The PDK used here is IHP SG13G2 with a modified .lib file: the timing, capacitance and power values were changed, while the .lef, .gds and wire RC files are unchanged. All results below are for the modified .lib, and differ from what the original PDK gives.

**src/rtl/uart_tx_ctrl_if.sv**
```systemverilog
// Bus/transmitter-side signal bundle for uart_tx_ctrl.
//   slave  : the controller (takes bus config/writes and i_tx_busy, drives
//            FIFO status and the transmitter-facing outputs)
//   master : whoever drives the controller (bus side + transmitter model)
interface uart_tx_ctrl_if #(
  parameter int DEPTH = 4,
  parameter int DIV_W = 16
);
  localparam int CW = $clog2(DEPTH) + 1;

  logic             i_enable;
  logic [DIV_W-1:0] i_div;
  logic [1:0]       i_length;
  logic             i_stop2;
  logic             i_parity;
  logic             i_odd;
  logic             i_wr;
  logic [8:0]       i_wdata;
  logic             i_clr_ovf;
  logic             o_full;
  logic             o_empty;
  logic [CW-1:0]    o_count;
  logic             o_overflow;
  logic             o_idle;
  logic             o_tx_ce;
  logic [8:0]       o_tx_data;
  logic [1:0]       o_tx_length;
  logic             o_tx_stop2;
  logic             o_tx_parity;
  logic             o_tx_odd;
  logic             o_tx_start;
  logic             i_tx_busy;

  modport slave (
    input  i_enable, i_div, i_length, i_stop2, i_parity, i_odd,
           i_wr, i_wdata, i_clr_ovf, i_tx_busy,
    output o_full, o_empty, o_count, o_overflow, o_idle, o_tx_ce,
           o_tx_data, o_tx_length, o_tx_stop2, o_tx_parity, o_tx_odd,
           o_tx_start
  );

  modport master (
    output i_enable, i_div, i_length, i_stop2, i_parity, i_odd,
           i_wr, i_wdata, i_clr_ovf, i_tx_busy,
    input  o_full, o_empty, o_count, o_overflow, o_idle, o_tx_ce,
           o_tx_data, o_tx_length, o_tx_stop2, o_tx_parity, o_tx_odd,
           o_tx_start
  );
endinterface

```
**src/rtl/uart_tx_ctrl.sv**
```systemverilog
// UART transmit sequencer: baud tick generator, character FIFO and the
// frame-issue FSM that feeds the transmitter back-to-back frames.
// Ports:
//   i_clk, i_rst : clock, async active-high reset
//   bus          : uart_tx_ctrl_if.slave (config, FIFO write/status,
//                  transmitter tick/start/data/config and busy)
module uart_tx_ctrl #(
  parameter int DEPTH = 4,
  parameter int DIV_W = 16
) (
  input  logic          i_clk,
  input  logic          i_rst,
  uart_tx_ctrl_if.slave bus
);
  localparam int AW = $clog2(DEPTH);
  localparam logic [AW:0] FULL_CNT = (AW+1)'(DEPTH);

  typedef enum logic [1:0] {C_IDLE, C_ISSUE, C_WAIT} state_t;

  state_t           state, state_nxt;
  logic [DIV_W-1:0] cnt;
  logic             tx_ce;
  logic [8:0]       mem [DEPTH];
  logic [AW-1:0]    wptr, rptr;
  logic [AW:0]      count;
  logic             full, empty, push, pop, load, ovf;
  logic             tx_start, tx_stop2, tx_par, tx_odd;
  logic [8:0]       tx_data;
  logic [1:0]       tx_len;

  assign full  = (count == FULL_CNT);
  assign empty = (count == '0);
  assign push  = bus.i_wr && !full;
  // The transmitter samples start on the tick, so the entry is consumed then.
  assign pop   = (state == C_ISSUE) && tx_ce;

  // Baud divider: held at reload value while disabled, so the first tick
  // after enable comes a full period later.
  always_ff @(posedge i_clk or posedge i_rst) begin
    if (i_rst) begin
      cnt   <= '0;
      tx_ce <= 1'b0;
    end else if (!bus.i_enable) begin
      cnt   <= bus.i_div;
      tx_ce <= 1'b0;
    end else if (cnt == '0) begin
      cnt   <= bus.i_div;
      tx_ce <= 1'b1;
    end else begin
      cnt   <= cnt - 1'b1;
      tx_ce <= 1'b0;
    end
  end

  always_ff @(posedge i_clk or posedge i_rst) begin
    if (i_rst) begin
      for (int i = 0; i < DEPTH; i++) mem[i] <= '0;
    end else if (push) begin
      mem[wptr] <= bus.i_wdata;
    end
  end

  always_ff @(posedge i_clk or posedge i_rst) begin
    if (i_rst) begin
      wptr  <= '0;
      rptr  <= '0;
      count <= '0;
      ovf   <= 1'b0;
    end else begin
      if (push) wptr <= wptr + 1'b1;
      if (pop)  rptr <= rptr + 1'b1;
      case ({push, pop})
        2'b10:   count <= count + 1'b1;
        2'b01:   count <= count - 1'b1;
        default: count <= count;
      endcase
      // A dropped write sets the flag even if a pop frees space this cycle.
      if (bus.i_wr && full)  ovf <= 1'b1;
      else if (bus.i_clr_ovf) ovf <= 1'b0;
    end
  end

  always_comb begin
    state_nxt = state;
    load      = 1'b0;
    case (state)
      C_IDLE:
        if (bus.i_enable && !empty) begin
          load      = 1'b1;
          state_nxt = C_ISSUE;
        end
      C_ISSUE:
        if (tx_ce) state_nxt = C_WAIT;
      // Busy low means the transmitter is in its stop bit (or idle); issuing
      // now lets the next start land on the tick that ends the stop bit.
      C_WAIT:
        if (!bus.i_tx_busy) begin
          if (bus.i_enable && !empty) begin
            load      = 1'b1;
            state_nxt = C_ISSUE;
          end else begin
            state_nxt = C_IDLE;
          end
        end
      default: state_nxt = C_IDLE;
    endcase
  end

  always_ff @(posedge i_clk or posedge i_rst) begin
    if (i_rst) begin
      state    <= C_IDLE;
      tx_start <= 1'b0;
      tx_data  <= '0;
      tx_len   <= '0;
      tx_stop2 <= 1'b0;
      tx_par   <= 1'b0;
      tx_odd   <= 1'b0;
    end else begin
      state    <= state_nxt;
      tx_start <= (state_nxt == C_ISSUE);
      // Data and frame config only move on entry to C_ISSUE.
      if (load) begin
        tx_data  <= mem[rptr];
        tx_len   <= bus.i_length;
        tx_stop2 <= bus.i_stop2;
        tx_par   <= bus.i_parity;
        tx_odd   <= bus.i_odd;
      end
    end
  end

  assign bus.o_full      = full;
  assign bus.o_empty     = empty;
  assign bus.o_count     = count;
  assign bus.o_overflow  = ovf;
  assign bus.o_idle      = (state == C_IDLE) && empty && !bus.i_tx_busy;
  assign bus.o_tx_ce     = tx_ce;
  assign bus.o_tx_data   = tx_data;
  assign bus.o_tx_length = tx_len;
  assign bus.o_tx_stop2  = tx_stop2;
  assign bus.o_tx_parity = tx_par;
  assign bus.o_tx_odd    = tx_odd;
  assign bus.o_tx_start  = tx_start;
endmodule

```
**src/flat_wrapper.sv**
```systemverilog
// flat-port wrapper written by rule: the top's interface ports become plain ports
module uart_tx_ctrl_flat 
#(
  parameter int DEPTH = 4,
  parameter int DIV_W = 16
)
  (i_clk, i_rst, bus_i_enable, bus_i_div, bus_i_length, bus_i_stop2, bus_i_parity, bus_i_odd, bus_i_wr, bus_i_wdata, bus_i_clr_ovf, bus_i_tx_busy, bus_o_full, bus_o_empty, bus_o_count, bus_o_overflow, bus_o_idle, bus_o_tx_ce, bus_o_tx_data, bus_o_tx_length, bus_o_tx_stop2, bus_o_tx_parity, bus_o_tx_odd, bus_o_tx_start);
  uart_tx_ctrl_if #(.DEPTH(DEPTH), .DIV_W(DIV_W)) bus_i ();
  input  logic i_clk;
  input  logic i_rst;
  input wire logic [$bits(bus_i.i_enable)-1:0] bus_i_enable;
  input wire logic [$bits(bus_i.i_div)-1:0] bus_i_div;
  input wire logic [$bits(bus_i.i_length)-1:0] bus_i_length;
  input wire logic [$bits(bus_i.i_stop2)-1:0] bus_i_stop2;
  input wire logic [$bits(bus_i.i_parity)-1:0] bus_i_parity;
  input wire logic [$bits(bus_i.i_odd)-1:0] bus_i_odd;
  input wire logic [$bits(bus_i.i_wr)-1:0] bus_i_wr;
  input wire logic [$bits(bus_i.i_wdata)-1:0] bus_i_wdata;
  input wire logic [$bits(bus_i.i_clr_ovf)-1:0] bus_i_clr_ovf;
  input wire logic [$bits(bus_i.i_tx_busy)-1:0] bus_i_tx_busy;
  output wire logic [$bits(bus_i.o_full)-1:0] bus_o_full;
  output wire logic [$bits(bus_i.o_empty)-1:0] bus_o_empty;
  output wire logic [$bits(bus_i.o_count)-1:0] bus_o_count;
  output wire logic [$bits(bus_i.o_overflow)-1:0] bus_o_overflow;
  output wire logic [$bits(bus_i.o_idle)-1:0] bus_o_idle;
  output wire logic [$bits(bus_i.o_tx_ce)-1:0] bus_o_tx_ce;
  output wire logic [$bits(bus_i.o_tx_data)-1:0] bus_o_tx_data;
  output wire logic [$bits(bus_i.o_tx_length)-1:0] bus_o_tx_length;
  output wire logic [$bits(bus_i.o_tx_stop2)-1:0] bus_o_tx_stop2;
  output wire logic [$bits(bus_i.o_tx_parity)-1:0] bus_o_tx_parity;
  output wire logic [$bits(bus_i.o_tx_odd)-1:0] bus_o_tx_odd;
  output wire logic [$bits(bus_i.o_tx_start)-1:0] bus_o_tx_start;
  assign bus_i.i_enable = bus_i_enable;
  assign bus_i.i_div = bus_i_div;
  assign bus_i.i_length = bus_i_length;
  assign bus_i.i_stop2 = bus_i_stop2;
  assign bus_i.i_parity = bus_i_parity;
  assign bus_i.i_odd = bus_i_odd;
  assign bus_i.i_wr = bus_i_wr;
  assign bus_i.i_wdata = bus_i_wdata;
  assign bus_i.i_clr_ovf = bus_i_clr_ovf;
  assign bus_i.i_tx_busy = bus_i_tx_busy;
  assign bus_o_full = bus_i.o_full;
  assign bus_o_empty = bus_i.o_empty;
  assign bus_o_count = bus_i.o_count;
  assign bus_o_overflow = bus_i.o_overflow;
  assign bus_o_idle = bus_i.o_idle;
  assign bus_o_tx_ce = bus_i.o_tx_ce;
  assign bus_o_tx_data = bus_i.o_tx_data;
  assign bus_o_tx_length = bus_i.o_tx_length;
  assign bus_o_tx_stop2 = bus_i.o_tx_stop2;
  assign bus_o_tx_parity = bus_i.o_tx_parity;
  assign bus_o_tx_odd = bus_i.o_tx_odd;
  assign bus_o_tx_start = bus_i.o_tx_start;
  uart_tx_ctrl #(.DEPTH(DEPTH), .DIV_W(DIV_W)) u_core (.i_clk(i_clk), .i_rst(i_rst), .bus(bus_i));
endmodule
```
**config.mk**
```make
export PLATFORM = ihp-sg13g2
export DESIGN_NAME = uart_tx_ctrl_flat
export DESIGN_NICKNAME = d
export VERILOG_FILES = /design/src/rtl/uart_tx_ctrl_if.sv /design/src/rtl/uart_tx_ctrl.sv /design/src/flat_wrapper.sv
export SDC_FILE = /design/constraint.sdc
export NUM_CORES = 1
export LEC_CHECK = 0
export ABC_AREA = 1
export BUFFER_PORTS_ARGS = -buffer_cell sg13g2_buf_1
export CAP_MARGIN = 20
export CORE_ASPECT_RATIO = 2
export CORE_MARGIN = 22
export CORE_UTILIZATION = 54
export DETAILED_ROUTE_END_ITERATION = 8
export LIB_FILES = /design/modified/sg13g2_stdcell_typ_1p20V_25C.lib
export PLACE_DENSITY = 0.81
export SYNTH_ARGS = -nofsm -noshare
export SYNTH_HDL_FRONTEND = slang
export SYNTH_SLANG_ARGS = --single-unit
```
**constraint.sdc**
```tcl
create_clock -name i_clk -period 4.5 [get_ports i_clk]
set_input_delay 0.9 -clock i_clk [delete_from_list [all_inputs] [get_ports i_clk]]
set_output_delay 0.9 -clock i_clk [all_outputs]
set_load 0.005 [all_outputs]
```
**ihp-sg13g2_excerpts/config.mk**
```make
# Excerpt of ihp-sg13g2/config.mk
# A value set with ?= is a default, which the design's own settings replace.
export DONT_USE_CELLS += \
sg13g2_lgcp_1 \
sg13g2_sighold \
sg13g2_slgcp_1 \
sg13g2_dfrbp_2
export MIN_ROUTING_LAYER    ?= Metal2
export MAX_ROUTING_LAYER    ?= Metal5
```
**ihp-sg13g2_excerpts/tech.lef**
```lef
# Excerpt of ihp-sg13g2/lef/sg13g2_tech.lef
LAYER Metal1
  TYPE ROUTING ;
  DIRECTION HORIZONTAL ;
  PITCH 0.42 ;
  WIDTH 0.16 ;
END Metal1
LAYER Metal2
  TYPE ROUTING ;
  DIRECTION VERTICAL ;
  PITCH 0.48 ;
  WIDTH 0.20 ;
END Metal2
LAYER Metal3
  TYPE ROUTING ;
  DIRECTION HORIZONTAL ;
  PITCH 0.42 ;
  WIDTH 0.20 ;
END Metal3
LAYER Metal4
  TYPE ROUTING ;
  DIRECTION VERTICAL ;
  PITCH 0.48 ;
  WIDTH 0.20 ;
END Metal4
LAYER Metal5
  TYPE ROUTING ;
  DIRECTION HORIZONTAL ;
  PITCH 0.42 ;
  WIDTH 0.20 ;
END Metal5
# Excerpt of ihp-sg13g2/lef/sg13g2_stdcell.lef
SITE CoreSite
  CLASS CORE ;
  SIZE 0.48 BY 3.78 ;
END CoreSite
```
**ihp-sg13g2_excerpts/setRC.tcl**
```tcl
# Excerpt of ihp-sg13g2/setRC.tcl
# kohm/um and pF/um, for estimates until the routed wires are extracted.
set_layer_rc -layer Metal2 -resistance 2.53519E-03 -capacitance 1.69121E-04
set_layer_rc -layer Metal3 -resistance 1.54329E-03 -capacitance 1.82832E-04
set_layer_rc -layer Metal4 -resistance 6.31424E-04 -capacitance 1.66454E-04
set_layer_rc -layer Metal5 -resistance 6.84051E-04 -capacitance 8.57431E-05
set_wire_rc -signal -resistance 2.07259E-03 -capacitance 1.73072E-04
set_wire_rc -clock -resistance 2.48603E-03 -capacitance 1.44812E-04
```
**ihp-sg13g2_excerpts/modified/cells.lib**
```liberty
/* modified .lib (not the original values) */
/* An excerpt, not the whole library; the values are the modified ones that the flow read. Cells:
   for some kinds of gate, the type with the most instances after synthesis of the first run. It
   also covers part of the worst setup path after layout of the first run. Some of that path's arcs
   have their delay table, with only the index points near the path's slews and loads. The other
   tables are samples, cut to their first index points. Everything else is left out. */
/* /design/modified/sg13g2_stdcell_typ_1p20V_25C.lib (modified) */
library (sg13g2_stdcell_typ_1p20V_25C) {
  delay_model : table_lookup;
  capacitive_load_unit (1,pf);
  leakage_power_unit : "1pW";
  time_unit : "1ns";
  voltage_unit : "1V";
  input_threshold_pct_fall : 50;
  input_threshold_pct_rise : 50;
  nom_voltage : 1.2;
  output_threshold_pct_fall : 50;
  output_threshold_pct_rise : 50;
  slew_lower_threshold_pct_fall : 20;
  slew_lower_threshold_pct_rise : 20;
  slew_upper_threshold_pct_fall : 80;
  slew_upper_threshold_pct_rise : 80;
  power_lut_template (POWER_7x7ds1) {
    variable_1 : input_transition_time;
    variable_2 : total_output_net_capacitance;
  }
  lu_table_template (TIMING_DELAY_7x7ds1) {
    variable_1 : input_net_transition;
    variable_2 : total_output_net_capacitance;
  }
  power_lut_template (passive_POWER_7x1ds1) {
    variable_1 : input_transition_time;
  }
  cell (sg13g2_a21oi_1) {
    area : 9.072;
    cell_leakage_power : 91.5816;
    pin (Y) {
      direction : "output";
      function : "!((A1*A2)+B1)";
      timing () {
        related_pin : "A1";
        timing_sense : negative_unate;
        timing_type : combinational;
        cell_rise (TIMING_DELAY_7x7ds1) {
          index_1 ("0.0186, 0.0966, 0.174");
          index_2 ("0.001, 0.0234");
          values ( \
            "0.0670816, 0.255545", \
            "0.103886, 0.301962", \
            "0.124033, 0.340986" \
          );
        }
      }
    }
    pin (A1) {
      direction : "input";
      capacitance : 0.00358656;
    }
    pin (A2) {
      direction : "input";
      capacitance : 0.00362889;
    }
    pin (B1) {
      direction : "input";
      capacitance : 0.00342517;
    }
  }
  cell (sg13g2_and2_1) {
    area : 9.072;
    cell_leakage_power : 108.712;
    pin (X) {
      direction : "output";
      function : "(A*B)";
      timing () {
        related_pin : "A";
        timing_sense : positive_unate;
        timing_type : combinational;
        cell_rise (TIMING_DELAY_7x7ds1) {
          index_1 ("0.0186, 0.0966, 0.174");
          index_2 ("0.001, 0.0234");
          values ( \
            "0.0835348, 0.170203", \
            "0.124094, 0.211989", \
            "0.15071, 0.239646" \
          );
        }
      }
    }
    pin (A) {
      direction : "input";
      capacitance : 0.0030765;
    }
    pin (B) {
      direction : "input";
      capacitance : 0.00306871;
    }
  }
  cell (sg13g2_buf_1) {
    area : 7.2576;
    cell_leakage_power : 80.5314;
    pin (X) {
      direction : "output";
      function : "A";
      timing () {
        related_pin : "A";
        timing_sense : positive_unate;
        timing_type : combinational;
        cell_fall (TIMING_DELAY_7x7ds1) {
          index_1 ("0.0966, 0.174");
          index_2 ("0.001, 0.0234, 0.039");
          values ( \
            "0.0709495, 0.117973, 0.146981", \
            "0.0874994, 0.135675, 0.164773" \
          );
        }
      }
    }
    pin (A) {
      direction : "input";
      capacitance : 0.00248973;
    }
  }
  cell (sg13g2_dfrbpq_1) {
    area : 48.9888;
    cell_leakage_power : 684.091;
    pin (Q) {
      direction : "output";
      function : "IQ";
      timing () {
        related_pin : "CLK";
        timing_sense : non_unate;
        timing_type : rising_edge;
        cell_fall (TIMING_DELAY_7x7ds1) {
          index_1 ("0.0186, 0.0966");
          index_2 ("0.001, 0.0234");
          values ( \
            "0.145028, 0.196571", \
            "0.18038, 0.232042" \
          );
        }
      }
    }
    pin (CLK) {
      direction : "input";
      capacitance : 0.00307434;
      internal_power () {
        rise_power (passive_POWER_7x1ds1) {
          index_1 ("0.0186, 0.0966, 0.174");
          values ( \
            "0.00961072, 0.00927463, 0.0092976" \
          );
        }
      }
    }
    pin (D) {
      direction : "input";
      capacitance : 0.00157578;
    }
    pin (RESET_B) {
      direction : "input";
      capacitance : 0.00564619;
    }
    ff (IQ,IQN) {
      clear : "RESET_B'";
      clocked_on : "CLK";
      next_state : "D";
    }
  }
  cell (sg13g2_inv_1) {
    area : 5.4432;
    cell_leakage_power : 38.432;
    pin (Y) {
      direction : "output";
      function : "!(A)";
      timing () {
        related_pin : "A";
        timing_sense : negative_unate;
        timing_type : combinational;
        cell_rise (TIMING_DELAY_7x7ds1) {
          index_1 ("0.0186, 0.0966");
          index_2 ("0.001, 0.0234");
          values ( \
            "0.0224155, 0.0925376", \
            "0.0434184, 0.138843" \
          );
        }
      }
    }
    pin (A) {
      direction : "input";
      capacitance : 0.00301082;
    }
  }
  cell (sg13g2_mux2_1) {
    area : 18.144;
    cell_leakage_power : 174.901;
    pin (X) {
      direction : "output";
      function : "(!S*A0)+(S*A1)";
      timing () {
        related_pin : "A0";
        timing_sense : positive_unate;
        timing_type : combinational;
        cell_rise (TIMING_DELAY_7x7ds1) {
          index_1 ("0.0186, 0.0966, 0.174");
          index_2 ("0.001, 0.0234");
          values ( \
            "0.093315, 0.176728", \
            "0.135262, 0.219067", \
            "0.163806, 0.248666" \
          );
        }
      }
    }
    pin (A0) {
      direction : "input";
      capacitance : 0.00411521;
    }
    pin (A1) {
      direction : "input";
      capacitance : 0.00426922;
    }
    pin (S) {
      direction : "input";
      capacitance : 0.00747446;
    }
  }
  cell (sg13g2_nand2_1) {
    area : 7.2576;
    cell_leakage_power : 99.1196;
    pin (Y) {
      direction : "output";
      function : "!(A*B)";
    }
    pin (A) {
      direction : "input";
      capacitance : 0.00323224;
    }
    pin (B) {
      direction : "input";
      capacitance : 0.00333549;
    }
  }
  cell (sg13g2_nand3_1) {
    area : 9.072;
    pin (Y) {
      direction : "output";
      function : "!(A*B*C)";
      timing () {
        related_pin : "A";
        timing_sense : negative_unate;
        timing_type : combinational;
        cell_fall (TIMING_DELAY_7x7ds1) {
          index_1 ("0.0966, 0.174, 0.3294");
          index_2 ("0.001, 0.0234, 0.039");
          values ( \
            "0.0826105, 0.258326, 0.369702", \
            "0.101904, 0.300272, 0.413851", \
            "0.128694, 0.370336, 0.495188" \
          );
        }
      }
    }
    pin (A) {
      direction : "input";
      capacitance : 0.00322534;
    }
    pin (B) {
      direction : "input";
      capacitance : 0.00337063;
    }
    pin (C) {
      direction : "input";
      capacitance : 0.00333667;
    }
  }
  cell (sg13g2_nor2_1) {
    area : 7.2576;
    cell_leakage_power : 50.5833;
    pin (Y) {
      direction : "output";
      function : "!(A+B)";
      timing () {
        related_pin : "B";
        timing_sense : negative_unate;
        timing_type : combinational;
        cell_fall (TIMING_DELAY_7x7ds1) {
          index_1 ("0.0186, 0.0966");
          index_2 ("0.001, 0.0234");
          values ( \
            "0.0245713, 0.0825895", \
            "0.0483801, 0.134155" \
          );
        }
      }
      internal_power () {
        related_pin : "B";
        rise_power (POWER_7x7ds1) {
          index_1 ("0.0186, 0.0966, 0.174");
          index_2 ("0.001, 0.0234");
          values ( \
            "0.00122381, 0.00145271", \
            "0.0011781, 0.00131394", \
            "0.00126253, 0.00130182" \
          );
        }
      }
    }
    pin (A) {
      direction : "input";
      capacitance : 0.0031319;
    }
    pin (B) {
      direction : "input";
      capacitance : 0.00300663;
    }
  }
  cell (sg13g2_o21ai_1) {
    area : 9.072;
    cell_leakage_power : 96.2464;
    pin (Y) {
      direction : "output";
      function : "!((A1+A2)*B1)";
      timing () {
        related_pin : "A1";
        timing_sense : negative_unate;
        timing_type : combinational;
        cell_rise (TIMING_DELAY_7x7ds1) {
          index_1 ("0.0186, 0.0966");
          index_2 ("0.001, 0.0234");
          values ( \
            "0.0795414, 0.266116", \
            "0.113464, 0.304678" \
          );
        }
      }
      internal_power () {
        related_pin : "B1";
        rise_power (POWER_7x7ds1) {
          index_1 ("0.0186, 0.0966, 0.174");
          index_2 ("0.001, 0.0234");
          values ( \
            "0.00134639, 0.00175468", \
            "0.00122446, 0.00156704", \
            "0.00134234, 0.00145203" \
          );
        }
      }
    }
    pin (A1) {
      direction : "input";
      capacitance : 0.00438302;
    }
    pin (A2) {
      direction : "input";
      capacitance : 0.00434278;
    }
    pin (B1) {
      direction : "input";
      capacitance : 0.00417252;
    }
  }
  cell (sg13g2_xnor2_1) {
    area : 14.5152;
    cell_leakage_power : 142.18;
    pin (Y) {
      direction : "output";
      function : "!(A^B)";
      timing () {
        related_pin : "A";
        timing_sense : non_unate;
        timing_type : combinational;
        cell_rise (TIMING_DELAY_7x7ds1) {
          index_1 ("0.0186, 0.0966");
          index_2 ("0.001, 0.0234");
          values ( \
            "0.0446048, 0.15286", \
            "0.067189, 0.179238" \
          );
        }
      }
    }
    pin (A) {
      direction : "input";
      capacitance : 0.00843268;
    }
    pin (B) {
      direction : "input";
      capacitance : 0.00763247;
    }
  }
}
```
(results with the modified .lib)
== Use of the excerpt's cells after synthesis of the first run ==
Instances and area
  dfrbpq_1: number 77, total area 3772.1 µm²
  o21ai_1: number 61, total area 553.4 µm²
  nor2_1: number 58, total area 420.9 µm²
  nand2_1: number 44, total area 319.3 µm²
  inv_1: number 40, total area 217.7 µm²
  a21oi_1: number 18, total area 163.3 µm²
  xnor2_1: number 17, total area 246.8 µm²
  mux2_1: number 14, total area 254.0 µm²
  buf_1: number 11, total area 79.8 µm²
  nand3_1: number 5, total area 45.4 µm²
  and2_1: number 1, total area 9.1 µm²
  types not in the excerpt (10): number 32, total area 333.8 µm²
  total: number 378, total area 6415.7 µm²

== Cell delays on the worst setup path of the routed design of the first run ==
Loads are pin plus wire capacitance. Wire resistance can move a delay away from a plain table lookup.
Launch
  path kind: reg-to-reg
  launch clock arrival: 0.2412 ns
Arc by arc
  dfrbpq_1: arc CLK -> Q, transitions rise -> fall, input wire delay 0.0000 ns, input slew 0.0214 ns, output load 0.0199 pF, cell delay 0.1898 ns
  nor2_2: arc A -> Y, transitions fall -> rise, input wire delay 0.0001 ns, input slew 0.0647 ns, output load 0.0164 pF, cell delay 0.1144 ns
  nand4_1: arc A -> Y, transitions rise -> fall, input wire delay 0.0002 ns, input slew 0.0969 ns, output load 0.0241 pF, cell delay 0.3276 ns
  nor3_2: arc C -> Y, transitions fall -> rise, input wire delay 0.0002 ns, input slew 0.3420 ns, output load 0.0284 pF, cell delay 0.2996 ns
  nand3_1: arc A -> Y, transitions rise -> fall, input wire delay 0.0004 ns, input slew 0.2770 ns, output load 0.0190 pF, cell delay 0.3022 ns
  nor3_2: arc C -> Y, transitions fall -> rise, input wire delay 0.0002 ns, input slew 0.2590 ns, output load 0.0137 pF, cell delay 0.1839 ns
  nand3_1: arc A -> Y, transitions rise -> fall, input wire delay 0.0002 ns, input slew 0.1647 ns, output load 0.0106 pF, cell delay 0.1834 ns
  nor3_2: arc C -> Y, transitions fall -> rise, input wire delay 0.0000 ns, input slew 0.1550 ns, output load 0.0360 pF, cell delay 0.2832 ns
  nor2_2: arc B -> Y, transitions rise -> fall, input wire delay 0.0002 ns, input slew 0.2934 ns, output load 0.0292 pF, cell delay 0.1736 ns
  buf_1: arc A -> X, transitions fall -> fall, input wire delay 0.0002 ns, input slew 0.1205 ns, output load 0.0339 pF, cell delay 0.1426 ns
  nor2_1: arc B -> Y, transitions fall -> rise, input wire delay 0.0006 ns, input slew 0.0922 ns, output load 0.0042 pF, cell delay 0.0871 ns
  nor2_1: arc B -> Y, transitions rise -> fall, input wire delay 0.0000 ns, input slew 0.0730 ns, output load 0.0026 pF, cell delay 0.0469 ns
End of the path
  arrival time: 2.5778 ns
  required time: 4.6300 ns
  setup slack: 2.0522 ns

(results with the modified .lib)
==> results of run 1 <==
## per-layer routing
layer,share of wire,up-vias
Metal3,0.36,65
Metal1,-,1493
Metal5,0,-
Metal2,0.62,1256
Metal4,0.024,0
## worst max-delay path, stage by stage, from the launching register on
cell and delay (ps):
dfrbpq_1 190, nor2_2 110, nand4_1 330, nor3_2 300, nand3_1 300, nor3_2 180, nand3_1 180, nor3_2 280
nor2_2 170, buf_1 140, nor2_1 90, nor2_1 50
## cells by family (layout without fill, tap and decap cells)
family / Yosys count / after routing / synth area share
AO/OA/AOI/OAI: 80 / 80 / 0.113
buffers and inverters: 52 / 148 / 0.0486
AND/OR/NAND/NOR: 138 / 138 / 0.172
flip-flops: 77 / 77 / 0.588
XOR/XNOR: 17 / 17 / 0.0385
multiplexers: 14 / 14 / 0.0396
## power by group
group,internal [mW],switching [mW]
combinational,0.109,0.229
sequential,1.10,0.0928
clock,0.319,0.229
## Yosys cell counts
cell       n  share of area
buf_4      1         0.0023
xnor2_1   17          0.038
nor3_1    16          0.023
mux2_1    14          0.040
a21oi_1   18          0.025
nand3_1    5         0.0071
nor4_1     1         0.0017
nand2_1   44          0.050
a22oi_1    1         0.0017
o21ai_1   61          0.086
nand4_1    3         0.0051
nor2b_1    2         0.0028
buf_1     11          0.012
nand2b_1   2         0.0028
nor2_1    58          0.066
nand3b_1   1         0.0020
inv_1     40          0.034
nor3_2     3         0.0076
dfrbpq_1  77           0.59
nor2_2     2         0.0034
and2_1     1         0.0014
## state kept, by name, summed over array words and instances, names as in the netlist
register / count
u_core.bus.o_count: 3
u_core.bus.o_overflow: 1
u_core.bus.o_tx_ce: 1
u_core.bus.o_tx_data: 9
u_core.bus.o_tx_length: 2
u_core.bus.o_tx_odd: 1
u_core.bus.o_tx_parity: 1
u_core.bus.o_tx_stop2: 1
u_core.cnt: 16
u_core.mem: 36
u_core.rptr: 2
u_core.state: 2
u_core.wptr: 2
## area by class of cell
class                      instances  area [um^2]
inverter                          40          218
multi-input combinational        249         2330
clock buffer                      17          749
fill                             564         3890
timing repair buffer              88          639
sequential                        77         3770
clock inverter                     3         16.3
## cell usage in the layout, fill, tap and decap left out, types with 2 or more instances in the layout
cell and instances:
nor2b_1 2, nor2_1 58, a21oi_1 18, buf_16 16, nor3_1 16, nand2b_1 2, nor3_2 3, inv_1 43
mux2_1 14, o21ai_1 61, dfrbpq_1 77, xnor2_1 17, nor2_2 2, nand2_1 44, nand3_1 5, buf_1 88
nand4_1 3
## worst max path at each step
stage	start	to	slack, ps	depth (start not counted)
after floorplan	i_rst	u_core.bus.o_count[0]	1810	1
after global placement	bus_i_enable	u_core.bus.o_tx_data[3]	2140	5
after detailed placement	u_core.cnt[0]	u_core.cnt[4]	2070	11
after CTS	u_core.cnt[0]	u_core.cnt[0]	2080	11
after global routing	u_core.cnt[0]	u_core.cnt[5]	1850	11
final	u_core.cnt[0]	u_core.cnt[5]	2050	11
## stage by stage
stage	instances	worst slack (ps)	instance area [um^2]
after floorplan	378	1810	6420
after global placement	454	2140	6960
after detailed placement	454	2070	6960
after CTS	474	2080	7730
after global routing	474	1850	7730
final	474	2050	7730
==> results by group, run 1 <==
STA
  – Final hold slack: 261 ps
  – Slew Limit Headroom: 0.763
  – Worst-margin pin slew: 595 ps
  – RSZ-0062 raised after global routing: no
  – Final setup viols: 0
  – Period minus WS final: between 2000 and 2500 ps
  – FMAX: 409 MHz
  – Final Max Slew Viols: 0
  – Skew final: about 4.6 ps
  – Max-fanout violation count: 1
  – Final Cycle Share: 0.544
  – Setup TNS: 0 ps
  – Hold Violations, Final: 0

CTS
  – Clk sinks: between 70 and 80
  – Clock latency on the worst-skew pair: roughly 240 ps
  – Hold buffers post-CTS: 0
  – H-tree Lvls: 4
  – CTS tree: done
  – PostCTS Resize Cnt: 0
  – Setup Buffers After CTS: 0
  – CTS buffer count: 17
  – Clock transition at the registers of the reported paths: around 20 ps
  – Clk buf depth: 2
  – CTS root buffer: buf_8

Logic synthesis
  – Post-synthesis average cell area: approximately 17 um^2
  – Post-synthesis sequential area ratio: 0.588
  – Syn nets: around 410
  – Post-Synthesis Cells: between 300 and 400
  – Post-Syn Area: 6420 um^2
  – Synth cell types: 21
  – Register bit total from synthesis: just under 80
  – Yosys Warn Count: 1

Final layout
  – ANT cells: 0
  – Nets: between 500 and 600
  – Synthesis-to-finish area growth: 20.4%
  – Core Util, Final: 0.665
  – Ratio of cells with drive above 1 in the final layout: 0.0464

Drt
  – Vias after detailed routing: between 2000 and 3000
  – WL Metal3: between 4 and 5 mm
  – Metal2 wire length: about 7.2 mm
  – Metal4 WL: about 280 um
  – Drt pass-1 iters: 4
  – Vias/cell: around 5.9
  – DR WL/cell: about 24 um
  – Number of remaining DRC errors: 0
  – Final wirelength: about 12 mm
  – Iter 0 DRT Violations: approximately 120
  – Routed Antenna Nets: 0

Job
  – Max Cap Viol: 0

Floorplanning
  – Die Area: between 20000 and 25000 um^2
  – Chip width: 121 um
  – Tap cells: 0
  – Initial Utilization: 0.552
  – Die height: 198 um
  – FP Rows: 40
  – # IOs: 59
  – Core Footprint: approximately 12000 um^2

Global routing
  – Largest net degree at the start of global routing: 17
  – Tot GR Track Use: 0.0707
  – Number of global-route vias before repair: between 2000 and 3000
  – Metal3 global-route usage: 0.0884
  – Global-route wire length before repair: around 18 mm
  – GR Util Metal2: 0.206
  – Metal4 Track Usage GR: 0.00296
  – Initial antenna violation count: 0
  – Busiest grt layer: Metal2
  – Total gr overflow: 0

Setup path
  – Type of the worst setup path: reg2reg
  – R2R setup slack: approximately 2000 ps
  – Worst Reg-to-Reg Cells: 11
  – Worst EP required: 4630 ps
  – CP max FO: 8
  – Worst path arrival time: between 2000 and 3000 ps
  – Worst Setup Start Kind: register
  – Reg2reg start: u_core.cnt[0]
  – FF-to-FF End: u_core.cnt[5]
  – Worst Setup End Kind: register

Power
  – P per Cell Area: 270 nW/um^2
  – Peak supply drop: about 2.3 mV
  – Design Power: between 2 and 2.5 mW
  – Leak pwr: around 230 nW

Status
  – Failing checks: fanout limit
  – Outcome: finished with violations

Placed design
  – Port Buffers: between 50 and 60
  – GPL Wtd Cong: 0.513
  – DP Wirelength: roughly 9.0 mm

Hold path
  – Worst Hold End: u_core.rptr[1]
  – Hold Startpoint: u_core.rptr[1]
  – Hold depth: 1
  – Hold Crit Class: reg2reg
Power figures use the tool's default switching activity.
==> inputs of run 2 (changes only) <==
--- a/config.mk
+++ b/config.mk
@@ -5,7 +5,7 @@
 export SDC_FILE = /design/constraint.sdc
 export NUM_CORES = 1
 export LEC_CHECK = 0
-export ABC_AREA = 1
+export ABC_AREA = 0
 export BUFFER_PORTS_ARGS = -buffer_cell sg13g2_buf_1
 export CAP_MARGIN = 20
 export CORE_ASPECT_RATIO = 2
==> constraint.sdc (replaced) <==
create_clock -name i_clk -period 2.3 [get_ports i_clk]
set_input_delay 0.46 -clock i_clk [delete_from_list [all_inputs] [get_ports i_clk]]
set_output_delay 0.46 -clock i_clk [all_outputs]
set_load 0.005 [all_outputs]
(results with the modified .lib)
==> results by group, run 2 <==
Status
  – Outcome: finished with violations (unchanged)
  – Failing checks: fanout limit (unchanged)

Final layout
  – Sequential cell area: 3770 um^2 (unchanged)
  – Nets: 394 (was 509)
  – Multi-input logic area: 2390 um^2 (was 2330 um^2)
  – Fill cells: 521 (was 564)
  – Commonest non-fill, non-tap cell in the layout: buf_1 (unchanged)
  – Most frequent cells in the layout: buf_1, dfrbpq_1, mux2_1 (was buf_1, dfrbpq_1, o21ai_1)
  – Top reg by flops: u_core.mem (unchanged)
  – Ratio of cells with drive above 1 in the final layout: 0.0752 (was 0.0464)
  – Synthesis-to-finish area growth: 20.6% (was 20.4%)
  – Largest register FFs: 36 (unchanged)
  – ANT cells: 0 (unchanged)

Global routing
  – Total gr overflow: 0 (unchanged)
  – Number of global-route vias before repair: 2406 (was 2811)
  – Global-route wire length before repair: 16.2 mm (was 18.3 mm)
  – Initial antenna violation count: 0 (unchanged)
  – Largest net degree at the start of global routing: 17 (unchanged)
  – Tot GR Track Use: 0.0644 (was 0.0707)

Setup path
  – Worst path arrival time: 1800 ps (was 2580 ps)
  – Worst EP required: 2420 ps (was 4630 ps)
  – CP max stage cell: nor4_2 (was nand4_1)
  – CP Buf/Inv Count: 3 (was 1)
  – Slowest Stage Delay on Critical Path: 360 ps (was 330 ps)
  – Worst Setup Start Kind: register (unchanged)
  – Crit-path cells: nor4_2 > nand2_2 > buf_1 > o21ai_1 > buf_8 > buf_1 > nand2_1 > o21ai_1 (was nor2_2 > nand4_1 > nor3_2 > nand3_1 > nor3_2 > nand3_1 > nor3_2 > nor2_2 > buf_1 > nor2_1 > nor2_1)
  – Worst path top cell family by delay: simple AND/OR/NAND/NOR gates (unchanged)
  – Type of the worst setup path: reg2reg (unchanged)
  – Worst Setup End Kind: register (unchanged)
  – CP max FO: 8 (unchanged)

CTS
  – Clk buf depth: 2 (unchanged)
  – Clock transition at the registers of the reported paths: 20 ps (about the same)
  – Clk sinks: 77 (unchanged)
  – Hold buffers post-CTS: 0 (unchanged)
  – PostCTS Resize Cnt: 0 (unchanged)
  – CTS root buffer: buf_8 (unchanged)
  – CTS buffer count: 17 (unchanged)
  – Clock latency on the worst-skew pair: 250 ps (was 240 ps)
  – CTS tree: done (unchanged)
  – H-tree Lvls: 4 (unchanged)
  – Setup Buffers After CTS: 0 (unchanged)

STA
  – Slew Limit Headroom: 0.819 (was 0.763)
  – Worst-margin pin slew: 453 ps (was 595 ps)
  – Skew final: 7.18 ps (was 4.56 ps)
  – Final setup viols: 0 (unchanged)
  – Final hold slack: 311 ps (was 261 ps)
  – Setup TNS: 0 ps (unchanged)
  – FMAX: 595 MHz (was 409 MHz)
  – Final Cycle Share: 0.731 (was 0.544)
  – RSZ-0062 raised after global routing: no (unchanged)
  – Max-fanout violation count: 1 (unchanged)
  – Period minus WS final: 1680 ps (was 2450 ps)
  – Hold Violations, Final: 0 (unchanged)
  – Final Max Slew Viols: 0 (unchanged)

Logic synthesis
  – Post-synthesis average cell area: 24.3 um^2 (was 17.0 um^2)
  – Register bit total from synthesis: 77 (unchanged)
  – Post-Syn Area: 6320 um^2 (was 6420 um^2)
  – Yosys Warn Count: 1 (unchanged)
  – Post-synth top area share: 0.596 (was 0.588)
  – Commonest cells post-synth: dfrbpq_1, mux2_1, o21ai_1 (was dfrbpq_1, o21ai_1, nor2_1)
  – Post-synthesis sequential area ratio: 0.596 (was 0.588)
  – Synth top area cells: dfrbpq_1, mux2_1, mux4_1, o21ai_1, xnor2_1 (was dfrbpq_1, o21ai_1, nor2_1, nand2_1, mux2_1)
  – Primary FF master, synth: dfrbpq_1 (unchanged)
  – Synth cell types: 30 (was 21)
  – Top-count cell post-synth: dfrbpq_1 (unchanged)
  – Synth area leader: dfrbpq_1 (unchanged)
  – Syn nets: 296 (was 414)
  – Post-Synthesis Cells: 260 (was 378)

Power
  – Leak pwr: 236 nW (was 231 nW)
  – P per Cell Area: 545 nW/um^2 (was 270 nW/um^2)
  – Peak supply drop: 3.80 mV (was 2.30 mV)
  – Design Power: 4.16 mW (was 2.08 mW)

Floorplanning
  – Die Area: 23800 um^2 (was 24000 um^2)
  – FP Rows: 40 (unchanged)
  – Chip width: 121 um (about the same)
  – Tap cells: 0 (unchanged)
  – Core Footprint: 11500 um^2 (was 11600 um^2)
  – Initial Utilization: 0.548 (was 0.552)
  – # IOs: 59 (unchanged)
  – Die height: 197 um (was 198 um)

Drt
  – Vias after detailed routing: 2287 (was 2814)
  – Number of remaining DRC errors: 0 (unchanged)
  – Final wirelength: 10.3 mm (was 11.6 mm)
  – DR WL/cell: 28.6 um (was 24.4 um)
  – Vias/cell: 6.37 (was 5.94)
  – Drt pass-1 iters: 4 (unchanged)
  – Iter 0 DRT Violations: 97 (was 123)
  – Routed Antenna Nets: 0 (unchanged)

Job
  – Max Cap Viol: 0 (unchanged)

Hold path
  – Hold Crit Class: reg2reg (unchanged)

Placed design
  – Port Buffers: 58 (unchanged)
  – GPL Wtd Cong: 0.527 (was 0.513)
  – DP Wirelength: 8.08 mm (was 9.02 mm)
==> run 2: metrics by stage <==
stage / std cells / cell area, um^2 / util / setup slack (ps)
6_report: 359 / 7630 / 0.661 / 619
3_3_place_gp: 339 / 6860 / 0.595 / 546
2_1_floorplan: 260 / 6330 / - / 53.2
5_1_grt: 359 / 7630 / 0.661 / 462
4_1_cts: 359 / 7630 / 0.661 / 607
3_5_place_dp: 339 / 6860 / 0.595 / 476
==> run 2: cell type report <==
type | count | area share
Timing Repair Buffer | 90 | 0.0880
Multi-Input combinational cell | 166 | 0.313
Clock buffer | 17 | 0.0982
Clock inverter | 3 | 0.00214
Sequential cell | 77 | 0.494
Inverter | 6 | 0.00428
==> run 2: worst paths after layout <==
| path | end | slack [ps] | depth (start not counted) | from |
|---|---|---|---|---|
| max | u_core.cnt[4] | 620 | 8 | u_core.cnt[0] |
| min | u_core.wptr[1] | 310 | 1 | u_core.wptr[1] |
| max reg2reg | u_core.cnt[4] | 620 | 8 | u_core.cnt[0] |
| min reg2reg | u_core.wptr[1] | 310 | 1 | u_core.wptr[1] |
| max in group asynchronous | u_core.cnt[13] | 1310 | 4 | i_rst |
| min in group asynchronous | u_core.cnt[1] | 550 | 2 | i_rst |
==> run 2: kinds of logic after synthesis <==
logic type,Yosys count,share of synthesized area
buf+inv,17,0.0261
flops,77,0.596
mux,59,0.198
compound gates,32,0.0516
simple gates,59,0.0915
xor+xnor,16,0.0367
==> run 2: report_power, final <==
part	total [mW]	internal, mW	switching, mW
clock	1.07	0.624	0.450
combinational	0.624	0.302	0.322
sequential	2.46	2.20	0.265
total	4.16	3.12	1.04
==> run 2: layer usage <==
layer   GRT usage  share of wire  wire length, um  vias up
Metal2      0.178           0.59             6060     1035
Metal5          0              0                0        -
Metal4    0.00119          0.014              149        0
Metal1          -              -                -     1213
Metal3     0.0885           0.40             4070       39
==> inputs of run 3 (changes only) <==
--- a/config.mk
+++ b/config.mk
@@ -5,7 +5,7 @@
 export SDC_FILE = /design/constraint.sdc
 export NUM_CORES = 1
 export LEC_CHECK = 0
-export ABC_AREA = 0
+export ABC_AREA = 1
 export BUFFER_PORTS_ARGS = -buffer_cell sg13g2_buf_1
 export CAP_MARGIN = 20
 export CORE_ASPECT_RATIO = 2
==> constraint.sdc (replaced) <==
create_clock -name i_clk -period 1.65 [get_ports i_clk]
set_input_delay 0.33 -clock i_clk [delete_from_list [all_inputs] [get_ports i_clk]]
set_output_delay 0.33 -clock i_clk [all_outputs]
set_load 0.005 [all_outputs]
(results with the modified .lib)
==> results by group, run 3 (synthesis results as in run 1) <==
Status
  – Outcome: finished with violations (unchanged)
  – Failing checks: fanout limit, setup timing (was fanout limit)

Floorplanning
  – Die Area: 24000 um^2 (was 23800 um^2)
  – Initial Utilization: 0.552 (was 0.548)
  – Chip width: 121 um (about the same)
  – Core Footprint: 11600 um^2 (was 11500 um^2)
  – # IOs: 59 (unchanged)
  – Die height: 198 um (was 197 um)
  – FP Rows: 40 (unchanged)
  – Tap cells: 0 (unchanged)

Setup path
  – CP max FO: 8 (unchanged)
  – Worst path arrival time: 1850 ps (was 1800 ps)
  – Worst Setup Start Kind: register (unchanged)
  – Worst EP required: 1780 ps (was 2420 ps)
  – Type of the worst setup path: reg2reg (unchanged)
  – Worst Setup End Kind: register (unchanged)

CTS
  – Hold buffers post-CTS: 0 (unchanged)
  – CTS buffer count: 17 (unchanged)
  – Clk buf depth: 2 (unchanged)
  – Clock latency on the worst-skew pair: 250 ps (about the same)
  – CTS root buffer: buf_8 (unchanged)
  – Clk sinks: 77 (unchanged)
  – Clock transition at the registers of the reported paths: 20 ps (about the same)
  – CTS tree: done (unchanged)
  – H-tree Lvls: 4 (unchanged)

STA
  – Final Max Slew Viols: 0 (unchanged)
  – RSZ-0062 raised after global routing: yes (was no)
  – Setup TNS: -622 ps (was 0 ps)
  – Final hold slack: 228 ps (was 311 ps)
  – Skew final: 19.5 ps (was 7.18 ps)
  – Max-fanout violation count: 1 (unchanged)
  – Slew Limit Headroom: 0.912 (was 0.819)
  – Final Cycle Share: 1.04 (was 0.731)
  – Final setup viols: 15 (was 0)
  – Period minus WS final: 1720 ps (was 1680 ps)
  – Worst Setup Slack, final: -65.6 ps (was 619 ps)
  – FMAX: 583 MHz (was 595 MHz)
  – Worst-margin pin slew: 221 ps (was 453 ps)
  – Hold Violations, Final: 0 (unchanged)

Drt
  – Top Metal Used: Metal4 (unchanged)
  – Number of remaining DRC errors: 0 (unchanged)
  – Vias/cell: 5.82 (was 6.37)
  – Metal2 wire length: 7.54 mm (was 6.06 mm)
  – Vias after detailed routing: 3087 (was 2287)
  – WL Metal3: 4.36 mm (was 4.07 mm)
  – Metal4 WL: 682 um (was 149 um)
  – DR WL/cell: 23.7 um (was 28.6 um)
  – Final wirelength: 12.6 mm (was 10.3 mm)
  – Iter 0 DRT Violations: 285 (was 97)
  – Drt pass-1 iters: 4 (unchanged)
  – Routed Antenna Nets: 0 (unchanged)

Global routing
  – Initial antenna violation count: 0 (unchanged)
  – Number of global-route vias before repair: 2993 (was 2406)
  – Total gr overflow: 0 (unchanged)
  – Tot GR Track Use: 0.0759 (was 0.0644)
  – Largest net degree at the start of global routing: 17 (unchanged)
  – Global-route wire length before repair: 19.5 mm (was 16.2 mm)

Placed design
  – Area of placed instances: 7160 um^2 (was 6860 um^2)
  – GPL Wtd Cong: 0.526 (was 0.527)
  – DP Wirelength: 9.57 mm (was 8.08 mm)
  – Port Buffers: 58 (unchanged)

Final layout
  – Most frequent cells in the layout: buf_1, dfrbpq_1, o21ai_1 (was buf_1, dfrbpq_1, mux2_1)
  – Ratio of cells with drive above 1 in the final layout: 0.108 (was 0.0752)
  – Top reg by flops: u_core.mem (unchanged)
  – ANT cells: 0 (unchanged)
  – Nets: 553 (was 394)
  – Synthesis-to-finish area growth: 29.5% (was 20.6%)
  – Final Instance Area: 8310 um^2 (was 7630 um^2)
  – Fill cells: 517 (was 521)
  – Largest register FFs: 36 (unchanged)
  – Commonest non-fill, non-tap cell in the layout: buf_1 (unchanged)

Power
  – Peak supply drop: 5.20 mV (was 3.80 mV)
  – Leak pwr: 214 nW (was 236 nW)
  – Design Power: 5.82 mW (was 4.16 mW)
  – P per Cell Area: 700 nW/um^2 (was 545 nW/um^2)

Hold path
  – Hold Crit Class: in2reg (was reg2reg)

Job
  – Max Cap Viol: 0 (unchanged)
-- run 3: cell count changes in the layout (fill, tap and decap cells not counted), moves of 26 or more --
cell / previous run / this run
inv_1: 9 / 42
buf_1: 88 / 131
mux2_1: 50 / 14
o21ai_1: 20 / 61
nor2_1: 3 / 48
nand2_1: 16 / 42
-- run 3: power breakdown --
| part | internal [mW] | switching [mW] |
|---|---|---|
| logic | 0.315 | 0.638 |
| clock network | 0.921 | 0.674 |
| registers | 3.01 | 0.258 |
-- run 3: worst paths after layout --
kind / from / endpoint / cells past startpoint / slack [ps]
worst max-delay path: u_core.cnt[1] / u_core.cnt[4] / 14 / -70
worst min-delay path: bus_i_clr_ovf / u_core.bus.o_overflow / 2 / 230
worst max register to register: u_core.cnt[1] / u_core.cnt[4] / 14 / -70
worst min register to register: u_core.rptr[1] / u_core.rptr[1] / 1 / 270
max in group asynchronous: i_rst / u_core.mem[19] / 4 / 900
min in group asynchronous: i_rst / u_core.cnt[6] / 2 / 360
-- run 3: critical path, cell delays in order, from the launching register on --
cell,delay (ps)
dfrbpq_2,180
nor2_2,70
nand4_1,110
buf_2,90
nor3_2,110
nand3_1,110
buf_2,90
nor3_2,130
nand3_1,140
buf_1,90
nor3_2,140
buf_2,130
buf_8,80
nor3_1,40
nor2_1,70
-- run 3: area by class of cell --
type | count | area (um^2) | area share
Timing Repair Buffer | 132 | 1040 | 0.125
Clock inverter | 3 | 16.3 | 0.00197
Inverter | 40 | 220 | 0.0264
Clock buffer | 29 | 836 | 0.101
Multi-Input combinational cell | 249 | 2420 | 0.292
Sequential cell | 77 | 3780 | 0.455
-- run 3: repair_timing --
item | 4_1_cts | 5_1_grt
setup endpoints to repair | 8 | 20
setup buffers | 15 | 8
pin swaps | 1 | 22
resized for setup | 1 | 31
-- run 3: routing by layer --
layer,GRT usage,vias to the layer above
Metal4,0.00573,0
Metal1,-,1600
Metal5,0,-
Metal2,0.225,1391
Metal3,0.0899,96
-- run 3: metrics by stage --
stage | util | setup WS [ps] | std cells
floorplan | - | -334 | 378
global placement | 0.617 | 39.4 | 478
detailed placement | 0.617 | -42.1 | 478
CTS | 0.700 | -27.3 | 525
global route | 0.715 | -174 | 530
finish | 0.715 | -65.6 | 530
